$ cat config.mk
export PLATFORM = asap7
export DESIGN_NAME = segment_runner
export DESIGN_NICKNAME = d
export VERILOG_FILES = /design/src/rtl/segment_runner.sv
export SDC_FILE = /design/constraint.sdc
export NUM_CORES = 1
export LEC_CHECK = 0
export ABC_AREA = 1
export BUFFER_PORTS_ARGS = -buffer_cell BUFx2_ASAP7_75t_R
export CAP_MARGIN = 20
export CORE_UTILIZATION = 45
export CORNER = BC
export CTS_CLUSTER_SIZE = 14
export DETAILED_ROUTE_END_ITERATION = 16
export GPL_TIMING_DRIVEN = 0
export PLACE_DENSITY = 0.61
export SLEW_MARGIN = 30
export SYNTH_ARGS = -nofsm -noshare
export SYNTH_HDL_FRONTEND = slang
export SYNTH_SLANG_ARGS = --single-unit
$ cat constraint.sdc
# times in ps, capacitances in fF
create_clock -name clk -period 1560 [get_ports clk]
set_input_delay 390 -clock clk [delete_from_list [all_inputs] [get_ports clk]]
set_output_delay 390 -clock clk [all_outputs]
set_load 1 [all_outputs]
$ cat src/rtl/segment_runner.sv
// Four-axis DDA segment executor: pops 128-bit records from the upstream FIFO and emits step/dir.
// Optional SEGMENT_RUNNER_POSITION_EN adds signed per-axis position counters on output `position`.
module segment_runner #(
    parameter int unsigned StepPulseCycles = 4,
    parameter int unsigned DirSetupCycles  = 8
) (
    input  logic         clk,
    input  logic         reset,
    input  logic [127:0] record_in,
    input  logic         fifo_empty,
    output logic         fifo_read_en,
    output logic [3:0]   step,
    output logic [3:0]   dir,
    output logic         busy,
    output logic [15:0]  segments_done
`ifdef SEGMENT_RUNNER_POSITION_EN
    ,
    output logic [127:0] position
`endif
);

    localparam int unsigned MinPeriod = StepPulseCycles + 1;
    localparam int unsigned PulseW    = (StepPulseCycles > 1) ? $clog2(StepPulseCycles) : 1;
    localparam int unsigned SetupW    = (DirSetupCycles > 1) ? $clog2(DirSetupCycles) : 1;

    localparam logic [1:0] IDLE  = 2'd0;
    localparam logic [1:0] FETCH = 2'd1;
    localparam logic [1:0] SETUP = 2'd2;
    localparam logic [1:0] RUN   = 2'd3;

    logic [1:0]             state_q, state_d;
    logic                   rd_en_q, rd_en_d;
    logic [3:0]             step_q, step_d;
    logic [3:0]             dir_q, dir_d;
    logic                   busy_q, busy_d;
    logic [15:0]            seg_q, seg_d;
    logic [31:0]            loops_q, loops_d;
    logic [15:0]            period_q, period_d;
    logic [15:0]            pcnt_q, pcnt_d;
    logic [SetupW-1:0]      setup_q, setup_d;
    logic [3:0][15:0]       inc_q, inc_d;
    logic [3:0][15:0]       acc_q, acc_d;
    logic [3:0][PulseW-1:0] pulse_q, pulse_d;
    logic [3:0][16:0]       sum_c;
    logic [15:0]            rec_period_c;
    logic [15:0]            period_eff_c;
    logic                   tick_c;
    logic                   unused_rsvd_c;
`ifdef SEGMENT_RUNNER_POSITION_EN
    logic [127:0]           pos_q, pos_d;
`endif

    assign unused_rsvd_c = ^record_in[63:52];
    assign rec_period_c  = record_in[47:32];
    assign period_eff_c  = (rec_period_c < 16'(MinPeriod)) ? 16'(MinPeriod) : rec_period_c;
    assign tick_c        = (state_q == RUN) && (pcnt_q == '0);

    // Per-axis accumulator sums; bit 16 is the step carry.
    always_comb begin
        for (int i = 0; i < 4; i++) begin
            sum_c[i] = {1'b0, acc_q[i]} + {1'b0, inc_q[i]};
        end
    end

    always_comb begin
        state_d  = state_q;
        step_d   = step_q;
        dir_d    = dir_q;
        seg_d    = seg_q;
        loops_d  = loops_q;
        period_d = period_q;
        pcnt_d   = pcnt_q;
        setup_d  = setup_q;
        inc_d    = inc_q;
        acc_d    = acc_q;
        pulse_d  = pulse_q;
`ifdef SEGMENT_RUNNER_POSITION_EN
        pos_d    = pos_q;
`endif

        case (state_q)
            IDLE: begin
                if (!fifo_empty) begin
                    state_d = FETCH;
                end
            end
            FETCH: begin
                loops_d  = record_in[31:0];
                period_d = period_eff_c;
                inc_d    = record_in[127:64];
                acc_d    = '0;
                pcnt_d   = '0;
                setup_d  = SetupW'(DirSetupCycles - 1);
                dir_d    = record_in[51:48];
                if (record_in[31:0] == '0) begin
                    seg_d   = seg_q + 16'd1;
                    state_d = IDLE;
                end else if (record_in[51:48] == dir_q) begin
                    state_d = RUN;
                end else begin
                    state_d = SETUP;
                end
            end
            SETUP: begin
                if (setup_q == '0) begin
                    state_d = RUN;
                end else begin
                    setup_d = setup_q - SetupW'(1);
                end
            end
            RUN: begin
                if (tick_c) begin
                    loops_d = loops_q - 32'd1;
                    for (int i = 0; i < 4; i++) begin
                        acc_d[i] = sum_c[i][15:0];
                    end
                end
                // period_eff >= 2, so the tick has already decremented loops on the last cycle.
                if (pcnt_q == period_q - 16'd1) begin
                    pcnt_d = '0;
                    if (loops_q == '0) begin
                        seg_d   = seg_q + 16'd1;
                        state_d = IDLE;
                    end
                end else begin
                    pcnt_d = pcnt_q + 16'd1;
                end
            end
            default: state_d = IDLE;
        endcase

        // Step pulse stretchers; a carry on the tick starts a fixed-width pulse.
        for (int i = 0; i < 4; i++) begin
            if (tick_c && sum_c[i][16]) begin
                step_d[i]  = 1'b1;
                pulse_d[i] = PulseW'(StepPulseCycles - 1);
`ifdef SEGMENT_RUNNER_POSITION_EN
                pos_d[32*i +: 32] = pos_q[32*i +: 32] + (dir_q[i] ? 32'd1 : 32'hFFFF_FFFF);
`endif
            end else if (step_q[i]) begin
                if (pulse_q[i] == '0) begin
                    step_d[i] = 1'b0;
                end else begin
                    pulse_d[i] = pulse_q[i] - PulseW'(1);
                end
            end
        end

        rd_en_d = (state_d == FETCH);
        busy_d  = (state_d != IDLE);
    end

    always_ff @(posedge clk or posedge reset) begin
        if (reset) begin
            state_q  <= IDLE;
            rd_en_q  <= 1'b0;
            step_q   <= '0;
            dir_q    <= '0;
            busy_q   <= 1'b0;
            seg_q    <= '0;
            loops_q  <= '0;
            period_q <= '0;
            pcnt_q   <= '0;
            setup_q  <= '0;
            inc_q    <= '0;
            acc_q    <= '0;
            pulse_q  <= '0;
`ifdef SEGMENT_RUNNER_POSITION_EN
            pos_q    <= '0;
`endif
        end else begin
            state_q  <= state_d;
            rd_en_q  <= rd_en_d;
            step_q   <= step_d;
            dir_q    <= dir_d;
            busy_q   <= busy_d;
            seg_q    <= seg_d;
            loops_q  <= loops_d;
            period_q <= period_d;
            pcnt_q   <= pcnt_d;
            setup_q  <= setup_d;
            inc_q    <= inc_d;
            acc_q    <= acc_d;
            pulse_q  <= pulse_d;
`ifdef SEGMENT_RUNNER_POSITION_EN
            pos_q    <= pos_d;
`endif
        end
    end

    assign fifo_read_en  = rd_en_q;
    assign step          = step_q;
    assign dir           = dir_q;
    assign busy          = busy_q;
    assign segments_done = seg_q;
`ifdef SEGMENT_RUNNER_POSITION_EN
    assign position      = pos_q;
`endif

endmodule
$ cat asap7_excerpts/config.mk
# From asap7/config.mk (excerpt)
# The design's config.mk overrides what is set with ?=.
export DONT_USE_CELLS          = *x1p*_ASAP7* *xp*_ASAP7*
export DONT_USE_CELLS          += SDF* ICG*
export MIN_ROUTING_LAYER       ?= M2
export MIN_CLK_ROUTING_LAYER   ?= M4
export MAX_ROUTING_LAYER       ?= M7
$ cat asap7_excerpts/tech.lef
# From asap7/lef/asap7_tech_1x_201209.lef (excerpt)
LAYER M1
  TYPE ROUTING ;
  DIRECTION VERTICAL ;
  PITCH 0.036 ;
  WIDTH 0.018 ;
END M1
LAYER M2
  TYPE ROUTING ;
  DIRECTION HORIZONTAL ;
  WIDTH 0.018 ;
  PITCH 0.045 0.036 ;
END M2
LAYER M3
  TYPE ROUTING ;
  DIRECTION VERTICAL ;
  PITCH 0.036 ;
  WIDTH 0.018 ;
END M3
LAYER M4
  TYPE ROUTING ;
  DIRECTION HORIZONTAL ;
  PITCH 0.048 ;
  WIDTH 0.024 ;
END M4
LAYER M5
  TYPE ROUTING ;
  DIRECTION VERTICAL ;
  PITCH 0.048 ;
  WIDTH 0.024 ;
END M5
LAYER M6
  TYPE ROUTING ;
  DIRECTION HORIZONTAL ;
  PITCH 0.064 ;
  WIDTH 0.032 ;
END M6
LAYER M7
  TYPE ROUTING ;
  DIRECTION VERTICAL ;
  PITCH 0.064 ;
  WIDTH 0.032 ;
  TYPE ROUTING ;
  DIRECTION VERTICAL ;
END M7
# From asap7/lef/asap7sc7p5t_28_R_1x_220121a.lef (excerpt)
SITE asap7sc7p5t
  CLASS CORE ;
  SIZE 0.054 BY 0.270 ;
END asap7sc7p5t
$ cat asap7_excerpts/setRC.tcl
# From asap7/setRC.tcl (excerpt)
# Resistance in kohm and capacitance in fF, per um of wire. Final timing uses extracted values instead.
set_layer_rc -layer M2 -resistance 4.62311E-02 -capacitance 1.84542E-01
set_layer_rc -layer M3 -resistance 3.63251E-02 -capacitance 1.53955E-01
set_layer_rc -layer M4 -resistance 2.03083E-02 -capacitance 1.89434E-01
set_layer_rc -layer M5 -resistance 1.93005E-02 -capacitance 1.71593E-01
set_layer_rc -layer M6 -resistance 1.18619E-02 -capacitance 1.76146E-01
set_layer_rc -layer M7 -resistance 1.25311E-02 -capacitance 1.47030E-01
set_wire_rc -signal -resistance 3.23151E-02 -capacitance 1.73323E-01
set_wire_rc -clock -resistance 5.13971E-02 -capacitance 1.44549E-01
$ cat asap7_excerpts/cells.lib
/* Excerpt of the cell library that the flow read, with its values unchanged. It holds, for a
   selection of cell families, the type with the most instances after synthesis (run 1). It also
   covers part of the worst setup path after layout (run 1). Some of that path's arcs have their
   delay table, with only the index points near the path's slews and loads. Units and nominal
   conditions, the same in each file, are given once. Other cells, attributes and tables are
   omitted. */
/* asap7/lib/NLDM/asap7sc7p5t_INVBUF_RVT_FF_nldm_220122.lib.gz */
library (asap7sc7p5t_INVBUF_RVT_FF_nldm_211120) {
  delay_model : table_lookup;
  capacitive_load_unit (1,ff);
  leakage_power_unit : "1pW";
  time_unit : "1ps";
  voltage_unit : "1V";
  nom_temperature : 0;
  nom_voltage : 0.77;
  operating_conditions (PVT_0P77V_0C) {
    process : 1;
    temperature : 0;
    voltage : 0.77;
  }
  lu_table_template (delay_template_7x7_x1) {
    variable_1 : input_net_transition;
    variable_2 : total_output_net_capacitance;
  }
  cell (BUFx2_ASAP7_75t_R) {
    area : 0.0729;
    pin (Y) {
      direction : output;
      function : "A";
      max_capacitance : 92.16;
      timing () {
        related_pin : "A";
        timing_sense : positive_unate;
        timing_type : combinational;
        cell_rise (delay_template_7x7_x1) {
          index_1 ("10, 20, 40");
          index_2 ("1.44, 2.88");
          values ( \
            "14.375, 16.6819", \
            "17.1077, 19.4002", \
            "20.8177, 23.184" \
          );
        }
      }
    }
    pin (A) {
      direction : input;
      capacitance : 0.577042;
      rise_capacitance : 0.577042;
      fall_capacitance : 0.576706;
    }
  }
  cell (INVx1_ASAP7_75t_R) {
    area : 0.04374;
    leakage_power () {
      value : 32.6162;
    }
    pin (Y) {
      direction : output;
      function : "!A";
      max_capacitance : 46.08;
      timing () {
        related_pin : "A";
        timing_sense : negative_unate;
        timing_type : combinational;
        cell_rise (delay_template_7x7_x1) {
          index_1 ("20, 40");
          index_2 ("1.44, 2.88, 5.76");
          values ( \
            "11.5546, 16.0743, 23.6779", \
            "15.3862, 21.4407, 30.6086" \
          );
        }
      }
    }
    pin (A) {
      direction : input;
      capacitance : 0.683716;
      rise_capacitance : 0.683678;
      fall_capacitance : 0.683716;
    }
  }
}
/* asap7/lib/NLDM/asap7sc7p5t_SIMPLE_RVT_FF_nldm_211120.lib.gz */
library (asap7sc7p5t_SIMPLE_RVT_FF_nldm_250407) {
  cell (NOR2x1_ASAP7_75t_R) {
    area : 0.08748;
    cell_leakage_power : 45.8729;
    leakage_power () {
      value : 45.8729;
    }
    pin (Y) {
      direction : output;
      function : "(!A * !B)";
      max_capacitance : 46.08;
    }
    pin (A) {
      direction : input;
      capacitance : 1.08944;
      rise_capacitance : 1.05275;
      fall_capacitance : 1.08944;
    }
    pin (B) {
      direction : input;
      capacitance : 1.10419;
      rise_capacitance : 1.10419;
      fall_capacitance : 1.10223;
    }
  }
}
/* asap7/lib/NLDM/asap7sc7p5t_SEQ_RVT_FF_nldm_220123.lib */
library (asap7sc7p5t_SEQ_RVT_FF_nldm_220123) {
  lu_table_template (delay_template_7x7) {
    variable_1 : input_net_transition;
    variable_2 : total_output_net_capacitance;
  }
  cell (DFFASRHQNx1_ASAP7_75t_R) {
    area : 0.37908;
    leakage_power () {
      value : 190.671;
    }
    pin (QN) {
      direction : output;
      function : "IQN";
      max_capacitance : 46.08;
      timing () {
        related_pin : "CLK";
        timing_sense : non_unate;
        timing_type : rising_edge;
        cell_fall (delay_template_7x7) {
          index_1 ("10, 20, 40");
          index_2 ("2.88, 5.76");
          values ( \
            "48.2945, 57.9249", \
            "51.0991, 60.73", \
            "55.2367, 64.8754" \
          );
        }
      }
    }
    pin (CLK) {
      direction : input;
      capacitance : 0.503152;
      rise_capacitance : 0.503152;
      fall_capacitance : 0.502958;
    }
    pin (D) {
      direction : input;
      capacitance : 0.623429;
      rise_capacitance : 0.623429;
      fall_capacitance : 0.620511;
    }
    pin (RESETN) {
      direction : input;
      capacitance : 0.802909;
      rise_capacitance : 0.802909;
      fall_capacitance : 0.800303;
    }
    pin (SETN) {
      direction : input;
      capacitance : 1.16446;
      rise_capacitance : 1.16211;
      fall_capacitance : 1.16446;
    }
    ff (IQN,IQNN) {
      clear : "!SETN";
      clocked_on : "CLK";
      next_state : "!D";
      preset : "!RESETN";
    }
  }
}
# The excerpt's cells in the synthesized netlist (run 1)
# cell_type count total_area_um2
set synth_cells_by_type {}
lappend synth_cells_by_type {DFFASRHQNx1 231 87.567}
lappend synth_cells_by_type {NOR2x1 222 19.421}
lappend synth_cells_by_type {INVx1 184 8.048}
lappend synth_cells_by_type {BUFx2 54 3.937}
lappend synth_cells_by_type {{other types (33)} 926 106.011}
lappend synth_cells_by_type {{all cells} 1617 224.984}

# Worst setup path after layout (run 1), arc by arc
# Extracted parasitics: loads include the wires, and delays are computed at the effective capacitance, not at the whole load.
dict set report layout_launch {
  path_kind {register to output}
  launch_clock_arrival_ps 67.5
}
# cell_type arc edge_in_out input_wire_delay_ps input_slew_ps fanout load_fF arc_delay_ps t_out_ps
set layout_arcs {}
lappend layout_arcs {DFFASRHQNx1 {CLK to QN} {rise to fall} 0.0 10.2 3 3.53 50.3 117.8}
lappend layout_arcs {INVx1 {A to Y} {fall to rise} 0.5 31.1 3 3.39 20.5 138.8}
lappend layout_arcs {BUFx2 {A to Y} {rise to rise} 0.2 27.3 1 1.14 18.0 156.9}
dict set report layout_capture {
  arrival_time_ps 157.0
  required_ps 1170.0
  slack_ps 1013.0
}

==> results of run 1 <==
==> cell usage after synthesis (all sizes together) <==
cell type | n | area share (%)
AND2 | 69 | 2.7
AND3 | 25 | 0.97
AND4 | 7 | 0.32
AND5 | 2 | 0.10
AO21 | 164 | 6.4
AO22 | 10 | 0.58
AO221 | 8 | 0.52
AO32 | 27 | 1.4
AOI21 | 51 | 2.6
AOI22 | 5 | 0.32
BUF | 56 | 1.9
DFFASRHQN | 231 | 39
FA | 6 | 0.54
INV | 192 | 3.8
MAJ | 18 | 1.0
NAND2 | 136 | 5.7
NAND3 | 28 | 2.2
NOR2 | 226 | 8.9
NOR3 | 12 | 0.91
OA21 | 50 | 2.3
OAI21 | 82 | 4.3
OAI22 | 47 | 3.0
OR2 | 21 | 0.82
OR4 | 14 | 0.64
OR5 | 2 | 0.10
TIEHI | 1 | 0.019
XNOR2 | 41 | 2.9
XOR2 | 86 | 6.2
==> logic make-up (layout without fill, tap and decap cells) <==
kind of cell / Yosys count / in the layout / share of synthesized area, %
compound gates: 444 / 444 / 21.4
xor+xnor: 127 / 127 / 9.09
fa+ha+maj: 24 / 24 / 1.59
buf+inv: 248 / 420 / 5.71
flops: 231 / 231 / 38.9
other cells: 1 / 231 / 0.0194
simple gates: 542 / 542 / 23.3
==> layer usage <==
metal | global-route usage (%) | wire, um
M2 | 24.6 | 1990
M3 | 20.0 | 2350
M4 | 1.93 | 371
M5 | 1.80 | 139
M6 | 0 | 0
M7 | 0 | 0
==> cell type report <==
type                            instances  area share (%)
Multi-Input combinational cell       1137            48.1
Sequential cell                       231            33.8
Timing Repair Buffer                  150            4.80
Tie cell                              231            3.91
Inverter                              192            3.31
Clock buffer                           20            2.31
Tap cell                              164            1.85
Buffer                                 56            1.67
Clock inverter                          2           0.186
==> path summary, 6_finish.rpt <==
path                       slack [ps]          endpoint
max                              1013  segments_done[9]
min                                38       loops_q[25]
max reg2reg                      1250  segments_done[6]
min reg2reg                        38       loops_q[25]
max in group asynchronous        1067         acc_q[63]
min in group asynchronous         336        loops_q[6]
==> sequential cells by signal, indices dropped and copies added (netlist names) <==
name,cells
acc_q,64
busy,1
dir,4
fifo_read_en,1
inc_q,64
loops_q,32
pcnt_q,16
period_q,16
pulse_q,8
segments_done,16
setup_q,3
state_q,2
step,4
==> per-stage QoR <==
step           util [%]  hold slack [ps]
2_1_floorplan         -             36.1
3_3_place_gp       50.7             37.3
3_5_place_dp       51.1             37.7
4_1_cts            52.4             37.8
5_1_grt            52.4             38.5
6_report           52.4             38.0
==> power breakdown <==
group          total (mW)  switching [mW]  internal, mW
clock               0.197          0.0870         0.110
combinational      0.0213          0.0136       0.00759
sequential          0.129               0         0.129
total               0.347           0.101         0.247
==> reports/qor.csv, run 1 <==
metric,value,unit
status,completed,
Sink Count,231,
dpl cells,2161,
GRT overflow,0,
fillers,2583,
setup slack after layout,1013,ps
"Setup Fix Bufs, Post-CTS",0,
vias in the first global route,14300,
Slew @ Worst Pin,87.6,ps
CP startpoint kind,register,
DRT iter0 DRCs,244,
Max Cap Violations,0,
Resized Gates After CTS,0,
Area Growth Syn to Fin,15.0,%
Critical Path Stages,2,
reg2reg path depth,13,
Die ar.,593,um2
Core Box Area,494,um2
Min-Delay Startpoint,loops_q[25],
register area share after synthesis,38.9,%
storage element area,87.6,um2
"Reg clk slew, reported paths",10,ps
PD cells,1340,nW/um2
clock latency on the worst-skew pair,69,ps
drt drc,0,
CTS root buf,BUFx8,
share of cells above drive strength 1,26.7,%
Worst R2R Start,period_q[1],
Fmax,1.83,GHz
row cnt,82,
RSZ-0062 raised after global routing,false,
Setup Skew,7.24,ps
yosys warns,1,
Starting Density,45.6,%
beginning of the critical path,segments_done[9],
Synth Cell Area,225,um2
Hold Crit Depth,1,
wire length per cell,2.22,um
layout net count,2156,
Syn Area/Cell,0.139,um2
dpl ws,968,ps
Pleak,147,nW
1st-pass router iterations,4,
largest stage delay on the critical path,50,ps
post-route ant nets,0,
Tcrit/Tclk final,35.1,%
setup_tns,0,ps
crit path max fanout,3,
Final setup viols,0,
post-synth cell types,37,
DR vias/cell,7.14,
routability congestion estimate,0.563,
Finished Cell Area,259,um2
CTS tree,built,
#FFs+latches synth,231,
arrival time worst endpoint,157,ps
chip height,24.4,um
Crit Path Class,reg2out,
Via Count,15600,
VDD IR-drop max,0.688,mV
crit path buf inv count,2,
Hold Buf Count CTS,0,
CP top delay family,flip-flops,
Die Span X,24.4,um
WP data required,1170,ps
crit path time final,547,ps
CTS max path bufs,3,
CP max-delay cell,DFFASRHQNx1,
Slew Limit Headroom,72.6,%
Max H-tree Level,1,
worst-path cell chain,INVx1 > BUFx2,
overall power,347,uW
total wire length,4.86,mm
CTS Buf Count,20,
All-Layer GR Usage,9.88,%
largest net degree at the start of global routing,43,
# diodes,0,
CP Capture Type,primary output,
most frequent cells in the layout,"DFFASRHQNx1 (231), TIEHIx1 (231), NOR2x1 (222)",
post-DP HPWL,3.71,mm
"non-filler cells, final",2183,
Multi-input gate area,125,um2
Mapped Cells,1617,
count of input and output buffers,144,
IO Pins,157,
first-pass GRT wire length,7.54,mm
worst min path class,reg2reg,
max-slew violation count,0,
final hold violation count,0,
post-place instance area,252,um2
Power figures use the tool's default switching activity.
==> run 2, diff against run 1 <==
- PLACE_DENSITY: 0.61 -> 0.63
- clock period: 1560 -> 480 ps (I/O delays scaled with it)
==> reports/qor.csv, run 2 (synthesized netlist as in run 1, its figures left out) <==
metric,value,unit,change
status,completed,,
Setup Skew,7.03,ps,-0.212 ps
VDD IR-drop max,2.32,mV,+240%
GRT overflow,0,,unchanged
post-DP HPWL,3.66,mm,-1.2%
Via Count,15600,,+0.083%
post-route ant nets,0,,unchanged
Crit Path Class,reg2reg,,
"Reg clk slew, reported paths",13,ps,+2 ps
Die ar.,593,um2,unchanged
dpl cells,2158,,-0.14%
Pleak,146,nW,-0.63%
Resized Gates After CTS,0,,unchanged
final hold violation count,0,,unchanged
Top Registers,"acc_q: 64 flops, inc_q: 64 flops, loops_q: 32 flops",,
"non-filler cells, final",2180,,-0.14%
drt drc,0,,unchanged
fillers,2630,,+1.8%
row cnt,82,,unchanged
largest net degree at the start of global routing,76,,+77%
Slew Limit Headroom,56.8,%,-16 points
crit path max fanout,10,,+7
max-slew violation count,0,,unchanged
DRT iter0 DRCs,230,,-5.7%
clock latency on the worst-skew pair,69,ps,about the same
# diodes,0,,unchanged
first-pass GRT wire length,7.61,mm,+0.93%
DR vias/cell,7.15,,+0.22%
Slew @ Worst Pin,138,ps,+50.6 ps
"Setup Fix Bufs, Post-CTS",0,,unchanged
Core Box Area,494,um2,unchanged
RSZ-0062 raised after global routing,false,,
Die Span X,24.4,um,unchanged
share of cells above drive strength 1,26.6,%,-0.11 points
IO Pins,157,,unchanged
CTS max path bufs,3,,unchanged
count of input and output buffers,144,,unchanged
wire length per cell,2.22,um,about the same
Hold Buf Count CTS,0,,unchanged
vias in the first global route,14500,,+1.5%
CTS Buf Count,20,,unchanged
1st-pass router iterations,4,,unchanged
PD cells,4360,nW/um2,+220%
layout net count,2153,,-0.14%
chip height,24.4,um,unchanged
Starting Density,45.6,%,unchanged
routability congestion estimate,0.563,,about the same
CTS root buf,BUFx8,,
total wire length,4.85,mm,-0.23%
Sink Count,231,,unchanged
crit path time final,313,ps,
Area Growth Syn to Fin,14.6,%,
Fmax,3.20,GHz,
Max H-tree Level,1,,unchanged
most frequent cells in the layout,"DFFASRHQNx1 (231), TIEHIx1 (231), NOR2x1 (222)",,
WP data required,531,ps,-639 ps
CP startpoint kind,register,,
Final setup viols,0,,unchanged
CP Capture Type,register,,
All-Layer GR Usage,9.92,%,+0.044 points
Tcrit/Tclk final,65.1,%,
setup_tns,0,ps,unchanged
Max Cap Violations,0,,unchanged
worst min path class,reg2reg,,
CTS tree,built,,
arrival time worst endpoint,363,ps,+206 ps
-- run 2: cell count changes in the layout (fill, tap and decap cells not counted) --
| cell | delta |
|---|---|
| INVx3 | -1 |
| INVx6 | +1 |
| BUFx16f | -3 |
-- run 2: layer usage --
metal	track usage, %	wire length [um]	vias to the layer above
M7	0	0	-
M6	0	0	0
M5	1.72	141	0
M4	1.75	372	114
M3	20.5	2380	714
M2	24.5	1950	8905
M1	-	-	5856
-- run 2: final cells by class --
class	instances	area, um2	share of cell area [%]
multi-input cells	1137	125	48.3
flip-flops and latches	231	87.6	34.0
repair buffers	147	11.5	4.44
tie cells	231	10.1	3.92
inverters	192	8.60	3.34
clock buffers	20	5.98	2.32
well taps	164	4.78	1.85
plain buffers	56	4.32	1.67
clock inverters	2	0.481	0.187
-- run 2: per-stage QoR --
step                      hold WS [ps]  power (mW)  utilization [%]  worst slack (ps)  cell area [um2]
after floorplan                   36.1       0.461                -               145              235
after global placement            37.1       0.492             50.7              41.7              250
after detailed placement          37.8       0.494             50.9               159              251
after CTS                         37.9        1.13             52.2               171              258
after global routing              39.7        1.16             52.2               156              258
final                             37.8        1.12             52.2               167              258
-- run 2: worst max-delay path, stage by stage (launching register included) --
cell and delay, ps:
DFFASRHQNx1 60, NAND2x2 30, NOR2x2 19, NAND2x2 22, NOR2x2 12, INVx1 9, NAND2x1 8, XOR2x2 27
NOR2x1 10, NAND2x1 11, OAI21x1 16, NAND2x2 35, OAI21x1 16, NAND2x2 12
-- run 2: power breakdown --
part | switching [mW] | internal, mW
Combinational | 0.0439 | 0.0218
Clock | 0.281 | 0.358
Sequential | 0 | 0.419
Total | 0.325 | 0.799
-- run 2: worst paths after layout --
path | startpoint | endpoint | slack (ps) | cells after the start
min in group asynchronous | reset | dir[2] | 55 | 2
max reg2reg | period_q[1] | segments_done[2] | 167 | 13
max | period_q[1] | segments_done[2] | 167 | 13
max in group asynchronous | reset | inc_q[45] | 312 | 4
min reg2reg | loops_q[25] | loops_q[25] | 38 | 1
min | loops_q[25] | loops_q[25] | 38 | 1
==> run 3, diff against run 2 <==
- PLACE_DENSITY: 0.63 -> 0.61
- clock period: 480 -> 304 ps (I/O delays scaled with it)
==> reports/qor.csv, run 3 (synthesized netlist as in run 1, its figures left out) <==
metric,value,unit,change
drt drc,0,,unchanged
DRT iter0 DRCs,310,,+35%
RSZ-0062 raised after global routing,false,,
CTS tree,built,,
wire length per cell,2.21,um,-0.68%
"non-filler cells, final",2189,,+0.41%
DR vias/cell,7.16,,+0.15%
Top Registers,"acc_q: 64 flops, inc_q: 64 flops, loops_q: 32 flops",,
WP data required,357,ps,-174 ps
Final Util,52.4,%,+0.22 points
"Reg clk slew, reported paths",11,ps,about the same
Starting Density,45.6,%,unchanged
# diodes,0,,unchanged
All-Layer GR Usage,9.84,%,-0.079 points
IO Pins,157,,unchanged
Area Growth Syn to Fin,15.1,%,
share of cells above drive strength 1,27.1,%,+0.52 points
CP Capture Type,register,,
vias in the first global route,14400,,-0.95%
Tcrit/Tclk final,95.6,%,+30 points
crit path max fanout,10,,unchanged
CP startpoint kind,register,,
post-route ant nets,0,,unchanged
routability congestion estimate,0.568,,+0.96%
crit path time final,291,ps,-22.0 ps
dpl cells,2158,,unchanged
Via Count,15700,,+0.56%
1st-pass router iterations,4,,unchanged
chip height,24.4,um,unchanged
total wire length,4.83,mm,-0.27%
Max H-tree Level,1,,unchanged
worst min path class,in2async,,
PD cells,6880,nW/um2,+58%
fillers,2635,,+0.19%
status,completed,,
Sink Count,231,,unchanged
Final setup viols,0,,unchanged
row cnt,82,,unchanged
final hold violation count,0,,unchanged
Die Span X,24.4,um,unchanged
Hold Buf Count CTS,0,,unchanged
largest net degree at the start of global routing,75,,-1.3%
max-slew violation count,0,,unchanged
most frequent cells in the layout,"DFFASRHQNx1 (231), TIEHIx1 (231), NOR2x1 (220)",,
clock latency on the worst-skew pair,69,ps,about the same
Setup Skew,6.74,ps,-0.289 ps
CTS Buf Count,20,,unchanged
layout net count,2162,,+0.42%
GRT overflow,0,,unchanged
first-pass GRT wire length,7.53,mm,-0.96%
Crit Path Class,reg2reg,,
Die ar.,593,um2,unchanged
Max Cap Violations,0,,unchanged
arrival time worst endpoint,343,ps,-20 ps
overall power,1.78,mW,+58%
Fmax,3.44,GHz,+7.6%
Pleak,148,nW,+1.3%
CTS root buf,BUFx8,,
Core Box Area,494,um2,unchanged
count of input and output buffers,144,,unchanged
post-DP HPWL,3.65,mm,-0.34%
Slew Limit Headroom,47.7,%,-9.1 points
hold slack,13.0,ps,-24.8 ps
setup_tns,0,ps,unchanged
Slew @ Worst Pin,167,ps,+29.1 ps
CTS max path bufs,3,,unchanged
VDD IR-drop max,4.26,mV,+83%
==> run 3: cell count changes in the layout (fill, tap and decap cells not counted) <==
cell | previous run | this run
NAND2x2 | 14 | 16
BUFx2 | 198 | 196
BUFx6f | 0 | 1
NAND2x1 | 122 | 120
NOR2x2 | 4 | 6
BUFx3 | 0 | 10
NOR2x1 | 222 | 220
==> run 3: worst max-delay path, stage by stage, from the launching register on <==
cell	delay [ps]
DFFASRHQNx1	50
AND4x1	26
NAND2x2	29
NOR3x2	21
NAND3x2	18
NOR3x1	15
AOI21x1	21
INVx2	29
NAND2x2	14
BUFx6f	20
OAI21x1	12
NAND2x2	11
==> run 3: report_power, final <==
part / total [mW] / switching [mW] / internal, mW / leakage [nW]
Sequential: 0.662 / 0 / 0.662 / 23.8
Clock: 1.01 / 0.449 / 0.565 / 6.29
Combinational: 0.104 / 0.0695 / 0.0346 / 118
Total: 1.78 / 0.518 / 1.26 / 148
==> run 3: worst paths after layout <==
check,from,end,slack [ps],depth (start not counted)
max reg2reg,loops_q[0],segments_done[7],13,11
max in group asynchronous,reset,inc_q[61],138,4
min in group clk,record_in[102],inc_q[38],18,2
min,reset,dir[2],13,2
min reg2reg,loops_q[25],loops_q[25],38,1
max,loops_q[0],segments_done[7],13,11
==> run 3: per-stage QoR <==
step                setup WS [ps]  cell area [um2]
finish                       13.5              259
global route                0.210              259
CTS                         0.969              258
detailed placement           1.08              251
global placement            -97.6              250
floorplan                    13.1              235
==> run 3: final cells by class <==
class / count / area [um2] / share of cell area, %
Sequential cell: 231 / 87.6 / 33.8
Clock inverter: 2 / 0.481 / 0.186
Tie cell: 231 / 10.1 / 3.90
Tap cell: 164 / 4.78 / 1.85
Clock buffer: 20 / 5.98 / 2.31
Multi-Input combinational cell: 1137 / 125 / 48.2
Timing Repair Buffer: 156 / 12.3 / 4.75
Buffer: 56 / 4.34 / 1.68
Inverter: 192 / 8.60 / 3.32
==> run 3: metal layers <==
metal | routed length, um | up-vias | global-route usage [%]
M5 | 137 | 0 | 1.74
M4 | 366 | 112 | 1.86
M3 | 2310 | 734 | 19.8
M1 | - | 5877 | -
M6 | 0 | 0 | 0
M7 | 0 | - | 0
M2 | 2020 | 8954 | 24.8
==> run 3: repair_timing <==
item / CTS / global route
setup buffers: 2 / 7
pin swaps: 1 / 1
endpoints found under the hold margin: 0 / 0
setup endpoints to repair: 12 / 53
gates resized for setup: 0 / 6
